[src/rtl/m4_tpm_regs.sv]
`timescale 1ns/1ps
// m4_tpm_regs: M4-side Wishbone-classic slave for the TwPM command handshake.
//   Exposes STATUS (exec/abort pending W1C, complete busy, irq enable), the
//   op type / locality / buffer length latched on each exec rising edge, a
//   COMPLETE trigger that emits a fixed-width pulse to the LPC side, and a
//   window onto the shared command buffer RAM.
// Ports:
//   clk_i, nrst_i            clock, async active-low reset
//   wb_*                     32-bit Wishbone classic slave, ack after 1 wait
//                            state (2 for RAM reads)
//   op_type_i, locality_i,
//   buf_len_i, exec_i,
//   abort_i                  command handshake from the LPC-side registers
//   complete_o               completion pulse, COMPLETE_PULSE_WIDTH cycles
//   irq_o                    registered interrupt to the M4
//   ram_*                    command buffer RAM port (1-cycle read latency)
module m4_tpm_regs #(
    parameter int unsigned            ADDR_WIDTH            = 17,
    parameter int unsigned            RAM_ADDR_WIDTH        = 11,
    parameter logic [ADDR_WIDTH-1:0]  STATUS_REG_ADDRESS    = 17'h00000,
    parameter logic [ADDR_WIDTH-1:0]  OP_TYPE_REG_ADDRESS   = 17'h00004,
    parameter logic [ADDR_WIDTH-1:0]  LOCALITY_REG_ADDRESS  = 17'h00008,
    parameter logic [ADDR_WIDTH-1:0]  BUF_SIZE_REG_ADDRESS  = 17'h0000C,
    parameter logic [ADDR_WIDTH-1:0]  COMPLETE_REG_ADDRESS  = 17'h00040,
    parameter logic [ADDR_WIDTH-1:0]  FPGA_RAM_BASE_ADDRESS = 17'h00800,
    parameter logic [31:0]            DEFAULT_READ_VALUE    = 32'hBADFABAC,
    parameter int unsigned            COMPLETE_PULSE_WIDTH  = 20
) (
    input  logic                      clk_i,
    input  logic                      nrst_i,
    input  logic                      wb_cyc_i,
    input  logic                      wb_stb_i,
    input  logic                      wb_we_i,
    input  logic [ADDR_WIDTH-1:0]     wb_adr_i,
    input  logic [3:0]                wb_sel_i,
    input  logic [31:0]               wb_dat_i,
    output logic [31:0]               wb_dat_o,
    output logic                      wb_ack_o,
    input  logic [3:0]                op_type_i,
    input  logic [3:0]                locality_i,
    input  logic [RAM_ADDR_WIDTH-1:0] buf_len_i,
    input  logic                      exec_i,
    input  logic                      abort_i,
    output logic                      complete_o,
    output logic                      irq_o,
    output logic [RAM_ADDR_WIDTH-3:0] ram_addr_o,
    output logic [31:0]               ram_wd_o,
    output logic [3:0]                ram_be_o,
    output logic                      ram_we_o,
    input  logic [31:0]               ram_rd_i
);

    localparam int unsigned CNT_W = (COMPLETE_PULSE_WIDTH > 1) ? $clog2(COMPLETE_PULSE_WIDTH) : 1;
    localparam logic [CNT_W-1:0] PULSE_LOAD = CNT_W'(COMPLETE_PULSE_WIDTH - 1);

    typedef enum logic [1:0] {IDLE, RAM_RD, ACK} bus_state_t;
    typedef enum logic [2:0] {K_NONE, K_STATUS, K_OP_TYPE, K_LOCALITY, K_BUF_SIZE, K_COMPLETE} reg_kind_t;

    bus_state_t state;
    reg_kind_t  hit_kind, acc_kind;
    logic       acc_we, acc_sel0, acc_sel_any;
    logic [2:0] acc_wbits;      // {dat[3], dat[1], dat[0]}: the only STATUS bits a write touches

    logic exec_s1, exec_s2, abort_s1, abort_s2;
    logic [3:0] op_type_s1, locality_s1, op_type_q, locality_q;
    logic [RAM_ADDR_WIDTH-1:0] buf_len_s1, buf_size_q;
    logic exec_pending, abort_pending, irq_en;
    logic [CNT_W-1:0] pulse_cnt;

    logic exec_edge, abort_edge, in_win, ram_hit, ram_access;
    logic reg_wr, status_wr, complete_start;
    logic [31:0] rd_mux;
    logic unused_adr_bits;

    assign unused_adr_bits = ^wb_adr_i[1:0];

    // ---------------- address decode ----------------
    assign in_win = (wb_adr_i[ADDR_WIDTH-1:RAM_ADDR_WIDTH] ==
                     FPGA_RAM_BASE_ADDRESS[ADDR_WIDTH-1:RAM_ADDR_WIDTH]);

    always_comb begin
        hit_kind = K_NONE;
        if (wb_adr_i[ADDR_WIDTH-1:2] == STATUS_REG_ADDRESS[ADDR_WIDTH-1:2])
            hit_kind = K_STATUS;
        else if (wb_adr_i[ADDR_WIDTH-1:2] == OP_TYPE_REG_ADDRESS[ADDR_WIDTH-1:2])
            hit_kind = K_OP_TYPE;
        else if (wb_adr_i[ADDR_WIDTH-1:2] == LOCALITY_REG_ADDRESS[ADDR_WIDTH-1:2])
            hit_kind = K_LOCALITY;
        else if (wb_adr_i[ADDR_WIDTH-1:2] == BUF_SIZE_REG_ADDRESS[ADDR_WIDTH-1:2])
            hit_kind = K_BUF_SIZE;
        else if (wb_adr_i[ADDR_WIDTH-1:2] == COMPLETE_REG_ADDRESS[ADDR_WIDTH-1:2])
            hit_kind = K_COMPLETE;
    end

    assign ram_hit = in_win && (hit_kind == K_NONE);

    always_comb begin
        rd_mux = DEFAULT_READ_VALUE;
        case (hit_kind)
            K_STATUS:   rd_mux = {28'b0, irq_en, complete_o, abort_pending, exec_pending};
            K_OP_TYPE:  rd_mux = {28'b0, op_type_q};
            K_LOCALITY: rd_mux = {28'b0, locality_q};
            K_BUF_SIZE: rd_mux = {{(32-RAM_ADDR_WIDTH){1'b0}}, buf_size_q};
            K_COMPLETE: rd_mux = {31'b0, complete_o};
            default:    rd_mux = DEFAULT_READ_VALUE;
        endcase
    end

    // RAM port is driven straight from the bus in IDLE so the registered RAM
    // read lands in RAM_RD; gated by nrst_i so it stays 0 during reset.
    assign ram_access = nrst_i & wb_cyc_i & wb_stb_i & (state == IDLE) & ram_hit;
    assign ram_addr_o = ram_access ? wb_adr_i[RAM_ADDR_WIDTH-1:2] : '0;
    assign ram_we_o   = ram_access & wb_we_i;
    assign ram_be_o   = ram_we_o ? wb_sel_i : '0;
    assign ram_wd_o   = ram_we_o ? wb_dat_i : '0;

    // ---------------- bus FSM ----------------
    always_ff @(posedge clk_i or negedge nrst_i) begin
        if (!nrst_i) begin
            state       <= IDLE;
            wb_ack_o    <= 1'b0;
            wb_dat_o    <= '0;
            acc_kind    <= K_NONE;
            acc_we      <= 1'b0;
            acc_sel0    <= 1'b0;
            acc_sel_any <= 1'b0;
            acc_wbits   <= '0;
        end else begin
            wb_ack_o <= 1'b0;
            case (state)
                IDLE: begin
                    if (wb_cyc_i && wb_stb_i) begin
                        acc_kind    <= hit_kind;
                        acc_we      <= wb_we_i;
                        acc_sel0    <= wb_sel_i[0];
                        acc_sel_any <= |wb_sel_i;
                        acc_wbits   <= {wb_dat_i[3], wb_dat_i[1:0]};
                        if (ram_hit && !wb_we_i) begin
                            state <= RAM_RD;
                        end else begin
                            state    <= ACK;
                            wb_ack_o <= 1'b1;
                            wb_dat_o <= rd_mux;
                        end
                    end
                end
                RAM_RD: begin
                    wb_dat_o <= ram_rd_i;
                    wb_ack_o <= 1'b1;
                    state    <= ACK;
                end
                ACK:     state <= IDLE;
                default: state <= IDLE;
            endcase
        end
    end

    // Register writes commit at the end of the ack cycle, so a COMPLETE pulse
    // starts the cycle after the ack.
    assign reg_wr         = (state == ACK) && acc_we;
    assign status_wr      = reg_wr && (acc_kind == K_STATUS) && acc_sel0;
    assign complete_start = reg_wr && (acc_kind == K_COMPLETE) && acc_sel_any && !complete_o;

    assign exec_edge  = exec_s1 & ~exec_s2;
    assign abort_edge = abort_s1 & ~abort_s2;

    // ---------------- handshake, status, pulse, irq ----------------
    always_ff @(posedge clk_i or negedge nrst_i) begin
        if (!nrst_i) begin
            exec_s1       <= 1'b0;
            exec_s2       <= 1'b0;
            abort_s1      <= 1'b0;
            abort_s2      <= 1'b0;
            op_type_s1    <= '0;
            locality_s1   <= '0;
            buf_len_s1    <= '0;
            op_type_q     <= '0;
            locality_q    <= '0;
            buf_size_q    <= '0;
            exec_pending  <= 1'b0;
            abort_pending <= 1'b0;
            irq_en        <= 1'b0;
            irq_o         <= 1'b0;
            complete_o    <= 1'b0;
            pulse_cnt     <= '0;
        end else begin
            // Fields are registered alongside exec so the latch sees the
            // values that accompanied the exec rising edge.
            exec_s1     <= exec_i;
            exec_s2     <= exec_s1;
            abort_s1    <= abort_i;
            abort_s2    <= abort_s1;
            op_type_s1  <= op_type_i;
            locality_s1 <= locality_i;
            buf_len_s1  <= buf_len_i;

            if (exec_edge) begin
                op_type_q  <= op_type_s1;
                locality_q <= locality_s1;
                buf_size_q <= buf_len_s1;
            end

            if (abort_edge)
                exec_pending <= 1'b0;
            else if (exec_edge)
                exec_pending <= 1'b1;
            else if ((status_wr && acc_wbits[0]) || complete_start)
                exec_pending <= 1'b0;

            if (abort_edge)
                abort_pending <= 1'b1;
            else if (status_wr && acc_wbits[1])
                abort_pending <= 1'b0;

            if (status_wr)
                irq_en <= acc_wbits[2];

            irq_o <= irq_en & (exec_pending | abort_pending);

            if (complete_start) begin
                complete_o <= 1'b1;
                pulse_cnt  <= PULSE_LOAD;
            end else if (complete_o) begin
                if (pulse_cnt == '0)
                    complete_o <= 1'b0;
                else
                    pulse_cnt <= pulse_cnt - 1'b1;
            end
        end
    end

endmodule

[config.mk]
export PLATFORM = asap7
export DESIGN_NAME = m4_tpm_regs
export DESIGN_NICKNAME = d
export VERILOG_FILES = /design/src/rtl/m4_tpm_regs.sv
export SDC_FILE = /design/constraint.sdc
export NUM_CORES = 1
export LEC_CHECK = 0
export BUFFER_PORTS_ARGS = -buffer_cell BUFx3_ASAP7_75t_R
export CAP_MARGIN = 20
export CORE_ASPECT_RATIO = 0.6
export CORE_MARGIN = 0.5
export CORE_UTILIZATION = 55
export CORNER = TC
export DETAILED_ROUTE_END_ITERATION = 8
export GPL_TIMING_DRIVEN = 0
export PLACE_DENSITY = 0.94
export REMOVE_ABC_BUFFERS = 1
export SYNTH_ARGS = -nofsm -noshare
export SYNTH_HDL_FRONTEND = slang
export SYNTH_SLANG_ARGS = --single-unit
[constraint.sdc]
# times in ps, capacitances in fF
create_clock -name clk_i -period 650 [get_ports clk_i]
set_input_delay 65 -clock clk_i [delete_from_list [all_inputs] [get_ports clk_i]]
set_output_delay 65 -clock clk_i [all_outputs]
set_load 1 [all_outputs]
---- After elaboration in Yosys (flattened, before gate mapping) ----
Cells that the tools add are included.
cells by class
  div/mod/pow operators ................... 0
  shifts and indexed selects .............. 0
  bitwise gates (word level) .............. 11
  equality and inequality tests ........... 17
  order comparisons ....................... 0
  $mul .................................... 0
  muxes and demuxes ....................... 29
  reduce and logical (&&, ||, !) cells .... 26
  add/subtract/negate cells ............... 1
operators by type and width
  operator               count
  $pmux W32 S5           1
  $mux W32               3
  $pmux W32 S2           1
  $eq A15 B2 Y1 const B  2
  $eq A15 B1 Y1 const B  1
  $eq A15 B5 Y1 const B  1
  $logic_not A15 Y1      1
  $mux W3                5
  $mux W5                3
  $logic_and A1 B1 Y1    11
  $mux W1                10
  $eq A3 B3 Y1 const B   3
  $mux W9                1
  $and A1 B1 Y1          8
  $eq A3 B1 Y1 const B   2
  $eq A3 B2 Y1 const B   2
  $eq A6 B1 Y1 const B   1
  $reduce_bool A2 Y1     3
  $logic_not A5 Y1       1
  $sub A5 B1 Y5 const B  1
  $mux W2                2
  $mux W4                1
  $ne A2 B2 Y1 const B   2
  $pmux W2 S2            1
  other kinds (14)       17
word-level totals
  memory bits (read-only) ................. 0
  output and inout port bits .............. 81
  latch bits .............................. 0
  bits in writable memories ............... 0
  memories kept ........................... 0
  flip-flop bits (word level) ............. 96
  input bits .............................. 111

---- Longest topological paths before layout ----
  word-level depth ........................ 12
  gate-level depth with buffers ........... 8
  depth with buffers taken out ............ 6

---- Worst setup path after synthesis ----
OpenSTA, ideal clock, no wires.
  path type ............................... input-to-reg
  start ................................... input wb_adr_i[13]
  end ..................................... register wb_dat_o[17]
  arrival ................................. 328.6 ps
  path buffers ............................ 2
  path slack .............................. 312.8 ps
  stages .................................. 7
  library setup time ...................... 8.6 ps
  required time ........................... 641.4 ps
  cells stage by stage .................... OR5x1 -> BUFx6f -> OR5x2 -> OA211x2 -> AND3x2 -> BUFx6f -> AO221x2
between the ends
  cells in the longest elaborated chain, start to end .. 11
RTL lines
  what                                                        line    RTL
  start: declaration                                          34      input logic [ADDR_WIDTH-1:0] wb_adr_i,
  $eq A15 B5 Y1                                               91      else if (wb_adr_i[ADDR_WIDTH-1:2] == COMPLETE_REG_ADDRESS[ADDR_WIDTH-1:2])
  $mux W3                                                     91
  $mux W3                                                     89      else if (wb_adr_i[ADDR_WIDTH-1:2] == BUF_SIZE_REG_ADDRESS[ADDR_WIDTH-1:2])
  $mux W3                                                     87      else if (wb_adr_i[ADDR_WIDTH-1:2] == LOCALITY_REG_ADDRESS[ADDR_WIDTH-1:2])
  $mux W3                                                     85      else if (wb_adr_i[ADDR_WIDTH-1:2] == OP_TYPE_REG_ADDRESS[ADDR_WIDTH-1:2])
  $mux W3                                                     83      if (wb_adr_i[ADDR_WIDTH-1:2] == STATUS_REG_ADDRESS[ADDR_WIDTH-1:2])
  $eq A3 B3 Y1 (tied with other cells)                        99      case (hit_kind)
  $pmux W32 S5 / $logic_and A1 B1 Y1 (equally long branches)  99, 95
  $mux W32 / $logic_and A1 B1 Y1 (equally long branches)      138     if (ram_hit && !wb_we_i) begin
  $mux W32 / $ne A2 B2 Y1 (equally long branches)             n/a
  $pmux W32 S2 / $reduce_and A3 Y1 (equally long branches)    n/a
  end signal: assignment                                      143     wb_dat_o <= rd_mux;
  end signal: assignment                                      148     wb_dat_o <= ram_rd_i;
  end: declaration                                            37      output logic [31:0] wb_dat_o,
Parallel ways exist; a longest one is shown, timed or not. The select of a mux whose other input is x is not followed.
A chain may end at the register's enable or synchronous reset.

---- Worst setup path in the final report ----
  start ................................... register state[1]
  end ..................................... output ram_addr_o[0]
between the ends
  cells in the longest elaborated chain, start to end .. 4
RTL lines
  what                        line  RTL
  start: declaration          59    bus_state_t state;
  start signal: assignment    120   state <= IDLE;
  start signal: assignment    139   state <= RAM_RD;
  start signal: assignment    141   state <= ACK;
  $logic_not A2 Y1            111   assign ram_access = nrst_i & wb_cyc_i & wb_stb_i & (state == IDLE) & ram_hit;
  $and A1 B1 Y1 (2 in a row)  111
  $mux W9                     112   assign ram_addr_o = ram_access ? wb_adr_i[RAM_ADDR_WIDTH-1:2] : '0;
  end: declaration            46    output logic [RAM_ADDR_WIDTH-3:0] ram_addr_o,
No other way between the ends.

==> qor.csv <==
metric,value,unit
synth.distinct_cells,34,
switching_share,29.68,%
power.leakage,0.07128,uW
fin_worst_skew,4.595,ps
first_global_vias,5027,
fraction_of_the_yosys_area_taken_by_sequential_cells,55.70,%
core.rowCount,31,
crit_fanout,46,
worst_setup_path_startpoint,state[1]$_DFFE_PN0P_,
endpoint_kind,output pin,
cell_internal_pwr,263.2,uW
slew_headroom,9.129,%
max_stage_delay,157,ps
cts_tree,built,
clock_buffer_count_from_cts,9,
clock_latency,65,ps
cp.arrival,507,ps
io_pins,192,
maximum_number_of_pins_on_one_net_before_global_route_repair,47,
number_of_instances_resized_during_post_cts_repair,0,
start_util,55.81,%
post-cts-setup-buffers,0,
placement.setup.worst_slack,137.9,ps
htree_num_levels,3,
pwr-share-seq,48.1,%
maxCapViolCount,0,
postSynthCellCount,410,
count_of_input_and_output_buffers,189,
antenna-diode-count,0,
fillCellCount,521,
period_minus_slack,572.2,ps
cts_hold_bufs,22,
worst-path-buf-inv,1,
critical-path-top-delay-family,simple AND/OR/NAND/NOR gates,
final_hold_viol_count,0,
grt_first_pass_wirelength,2329,um
overflow,0,
min-delay-path-class,primary input to asynchronous set/reset pin,
post-place-cells,732,
detail-route-antenna-nets,0,
cts_max_path_buffers,2,
area_growth,38.07,%
max_freq,1.748,GHz
crit-reg2reg-launch,state[0]$_DFFE_PN0P_,
r2r-end,wb_dat_o[16]$_DFFE_PN0P_,
critical_path_required,585,ps
final_min_period_over_clock_period,88.03,%
postRouteWirelength,1456,um
gr-usage-all-layers,12.79,%
die_w,15.07,um
drt-wirelength-per-cell,1.891,um
synth_area,65.33,sq um
dr_total_vias,5270,
floorplan.core_area,117.1,sq um
nature_of_the_critical_path_startpoint,register,
crit_slowest_cell,AND4x1_ASAP7_75t_R,
hpwlAfterDp,1128,um
setup_tns,0,ps
finalSetupViolations,0,
postSynth.asyncResetShare,100.0,%
worst_setup_hold_path_clk_slew,28,ps
pwr-share-clk,28.8,%
worst_hold_slack_after_final_layout,5.413,ps
setup_repair_after_global_routing_missed_its_margin,no,
clk_root_buffer_cell,BUFx4_ASAP7_75t_R,
ff2ff_setup_slack,136,ps
final_cell_count_no_fill,770,
postSynth.topFlopCell,DFFASRHQNx1_ASAP7_75t_R,
result_of_the_run,"finished, final reports clean",
fraction_of_final_layout_cells_with_drive_strength_greater_than_1,42.37,%
drv_slew,0,
setup_slack,77.84,ps
layout.nets,814,
drt_pass1_iterations,4,
worst-setup-path-type,register to output pin,
power_frac_comb,23.1,%
ys_ff_latch,96,
dieHeight,9.442,um
critical_path.cell_chain,AND3x1 > AND2x2 > AND4x1 > AND2x2 > BUFx3,
tightest_slew,290.8,ps
worst_ir_drop_vdd,1285,uV
yosys_warnings,1,
rr_worst_depth,6,
global_placement_routability_congestion,0.5715,
detailedRoute.firstIterationViolations,188,
syn_area_per_cell,0.1593,sq um
power_switching,111.2,uW
power_density,4151,nW/um^2
via_to_cell_ratio,6.844,
drc_errors,0,
fp.dieArea,142.3,sq um
crit_path_frequent_cell,AND2x2_ASAP7_75t_R,
cts_sinks,96,
-- final cells by class --
cell class | count | area (sq um) | area share, %
clock buffer | 13 | 1.706 | 1.891
sequential | 96 | 36.39 | 40.34
multi-input combinational | 226 | 24.19 | 26.81
clock inverter | 3 | 0.2333 | 0.2586
inverter | 61 | 2.668 | 2.958
timing repair buffer | 213 | 19.01 | 21.08
tap | 62 | 1.808 | 2.004
tie | 96 | 4.199 | 4.655
-- cells in the mapped netlist (4+ instances only) --
| library cell | count | area, sq um |
|---|---|---|
| NOR2x1_ASAP7_75t_R | 10 | 0.8748 |
| AND2x2_ASAP7_75t_R | 14 | 1.225 |
| OA21x2_ASAP7_75t_R | 17 | 1.735 |
| AO21x1_ASAP7_75t_R | 6 | 0.5249 |
| DFFASRHQNx1_ASAP7_75t_R | 96 | 36.39 |
| NAND2x1_ASAP7_75t_R | 13 | 1.137 |
| AO221x2_ASAP7_75t_R | 19 | 3.047 |
| OR2x2_ASAP7_75t_R | 5 | 0.4374 |
| INVx1_ASAP7_75t_R | 61 | 2.668 |
| BUFx2_ASAP7_75t_R | 24 | 1.750 |
| OR4x1_ASAP7_75t_R | 7 | 0.7144 |
| OAI21x1_ASAP7_75t_R | 5 | 0.5832 |
| AOI21x1_ASAP7_75t_R | 19 | 2.216 |
| AO22x1_ASAP7_75t_R | 4 | 0.5249 |
| OR3x1_ASAP7_75t_R | 12 | 1.050 |
| AO32x1_ASAP7_75t_R | 7 | 0.8165 |
| OR5x1_ASAP7_75t_R | 5 | 0.5832 |
| AND3x1_ASAP7_75t_R | 55 | 4.811 |
-- registers in the layout, indices dropped and copies added, names as in the netlist, 2 cells and up --
register / flops
pulse_cnt: 5
buf_len_s1: 11
acc_kind: 3
op_type_q: 4
op_type_s1: 4
wb_dat_o: 32
state: 2
locality_s1: 4
buf_size_q: 11
locality_q: 4
acc_wbits: 3
-- per-stage QoR --
stage	cell area, sq um	power (uW)	util (%)
final	90.21	374.5	77.06
after global placement	85.79	263.5	73.28
after CTS	90.21	374.6	77.06
after global routing	90.21	385.0	77.06
after floorplan	67.45	228.0	-
after detailed placement	86.66	267.8	74.03
-- power by group through the flow --
stage | sequential [uW] | combinational (uW) | clock (uW)
2_1_floorplan | 182 | 45.6 | 0
3_3_place_gp | 184 | 79.4 | 0
3_5_place_dp | 184 | 83.5 | 0
4_1_cts | 180 | 86.1 | 108
5_1_grt | 181 | 90.6 | 113
6_report | 180 | 86.5 | 108
-- how the worst max path moves through the flow --
stage | to | slack (ps) | depth (start not counted)
2_1_floorplan | wb_dat_o[11]$_DFFE_PN0P_ | 219 | 6
3_3_place_gp | ram_addr_o[0] | 141 | 4
3_5_place_dp | wb_dat_o[23]$_DFFE_PN0P_ | 138 | 6
4_1_cts | ram_addr_o[3] | 84 | 5
5_1_grt | ram_addr_o[3] | 64 | 5
6_report | ram_addr_o[0] | 78 | 5
-- cells by family after synthesis --
kind of cell	synth area share, %
xor gates and xnor gates	0.2455
other	0.06695
buffers and inverters	7.208
AOI/OAI and AO/OA	18.10
and+or+nand+nor	18.68
DFF	55.70
-- routing by layer --
metal | global-route usage (%) | part of all wire (%) | vias up | routed length [um]
M7 | 0 | 0 | - | 0
M6 | 0 | 0 | 0 | 0
M5 | 4.760 | 6.3 | 0 | 92
M4 | 4.573 | 15 | 159 | 220
M3 | 24.47 | 47 | 526 | 685
M2 | 29.56 | 31 | 2664 | 457
M1 | - | - | 1921 | -
-- cell usage in the layout, fill, tap and decap left out, types with 2 or more instances in the layout --
cell / netlist / final
BUFx3_ASAP7_75t_R: 0 / 189
DFFASRHQNx1_ASAP7_75t_R: 96 / 96
TIEHIx1_ASAP7_75t_R: 1 / 96
INVx1_ASAP7_75t_R: 61 / 61
AND3x1_ASAP7_75t_R: 55 / 55
BUFx2_ASAP7_75t_R: 24 / 22
AOI21x1_ASAP7_75t_R: 19 / 19
AO221x2_ASAP7_75t_R: 19 / 19
OA21x2_ASAP7_75t_R: 17 / 17
AND2x2_ASAP7_75t_R: 14 / 14
NAND2x1_ASAP7_75t_R: 13 / 13
OR3x1_ASAP7_75t_R: 12 / 12
NOR2x1_ASAP7_75t_R: 10 / 10
BUFx4_ASAP7_75t_R: 0 / 9
OR4x1_ASAP7_75t_R: 7 / 7
AO32x1_ASAP7_75t_R: 7 / 7
AO21x1_ASAP7_75t_R: 6 / 6
OR5x1_ASAP7_75t_R: 5 / 5
OR2x2_ASAP7_75t_R: 5 / 5
OAI21x1_ASAP7_75t_R: 5 / 5
AO22x1_ASAP7_75t_R: 4 / 4
AND4x1_ASAP7_75t_R: 3 / 3
NAND3x1_ASAP7_75t_R: 3 / 3
OA211x2_ASAP7_75t_R: 3 / 3
AOI22x1_ASAP7_75t_R: 3 / 3
OAI22x1_ASAP7_75t_R: 3 / 3
BUFx10_ASAP7_75t_R: 0 / 3
OR4x2_ASAP7_75t_R: 2 / 2
OA33x2_ASAP7_75t_R: 2 / 2
OA22x2_ASAP7_75t_R: 2 / 2
OA222x2_ASAP7_75t_R: 2 / 2
INVx3_ASAP7_75t_R: 0 / 2
BUFx24_ASAP7_75t_R: 0 / 2
Power figures use the tool's default switching activity.
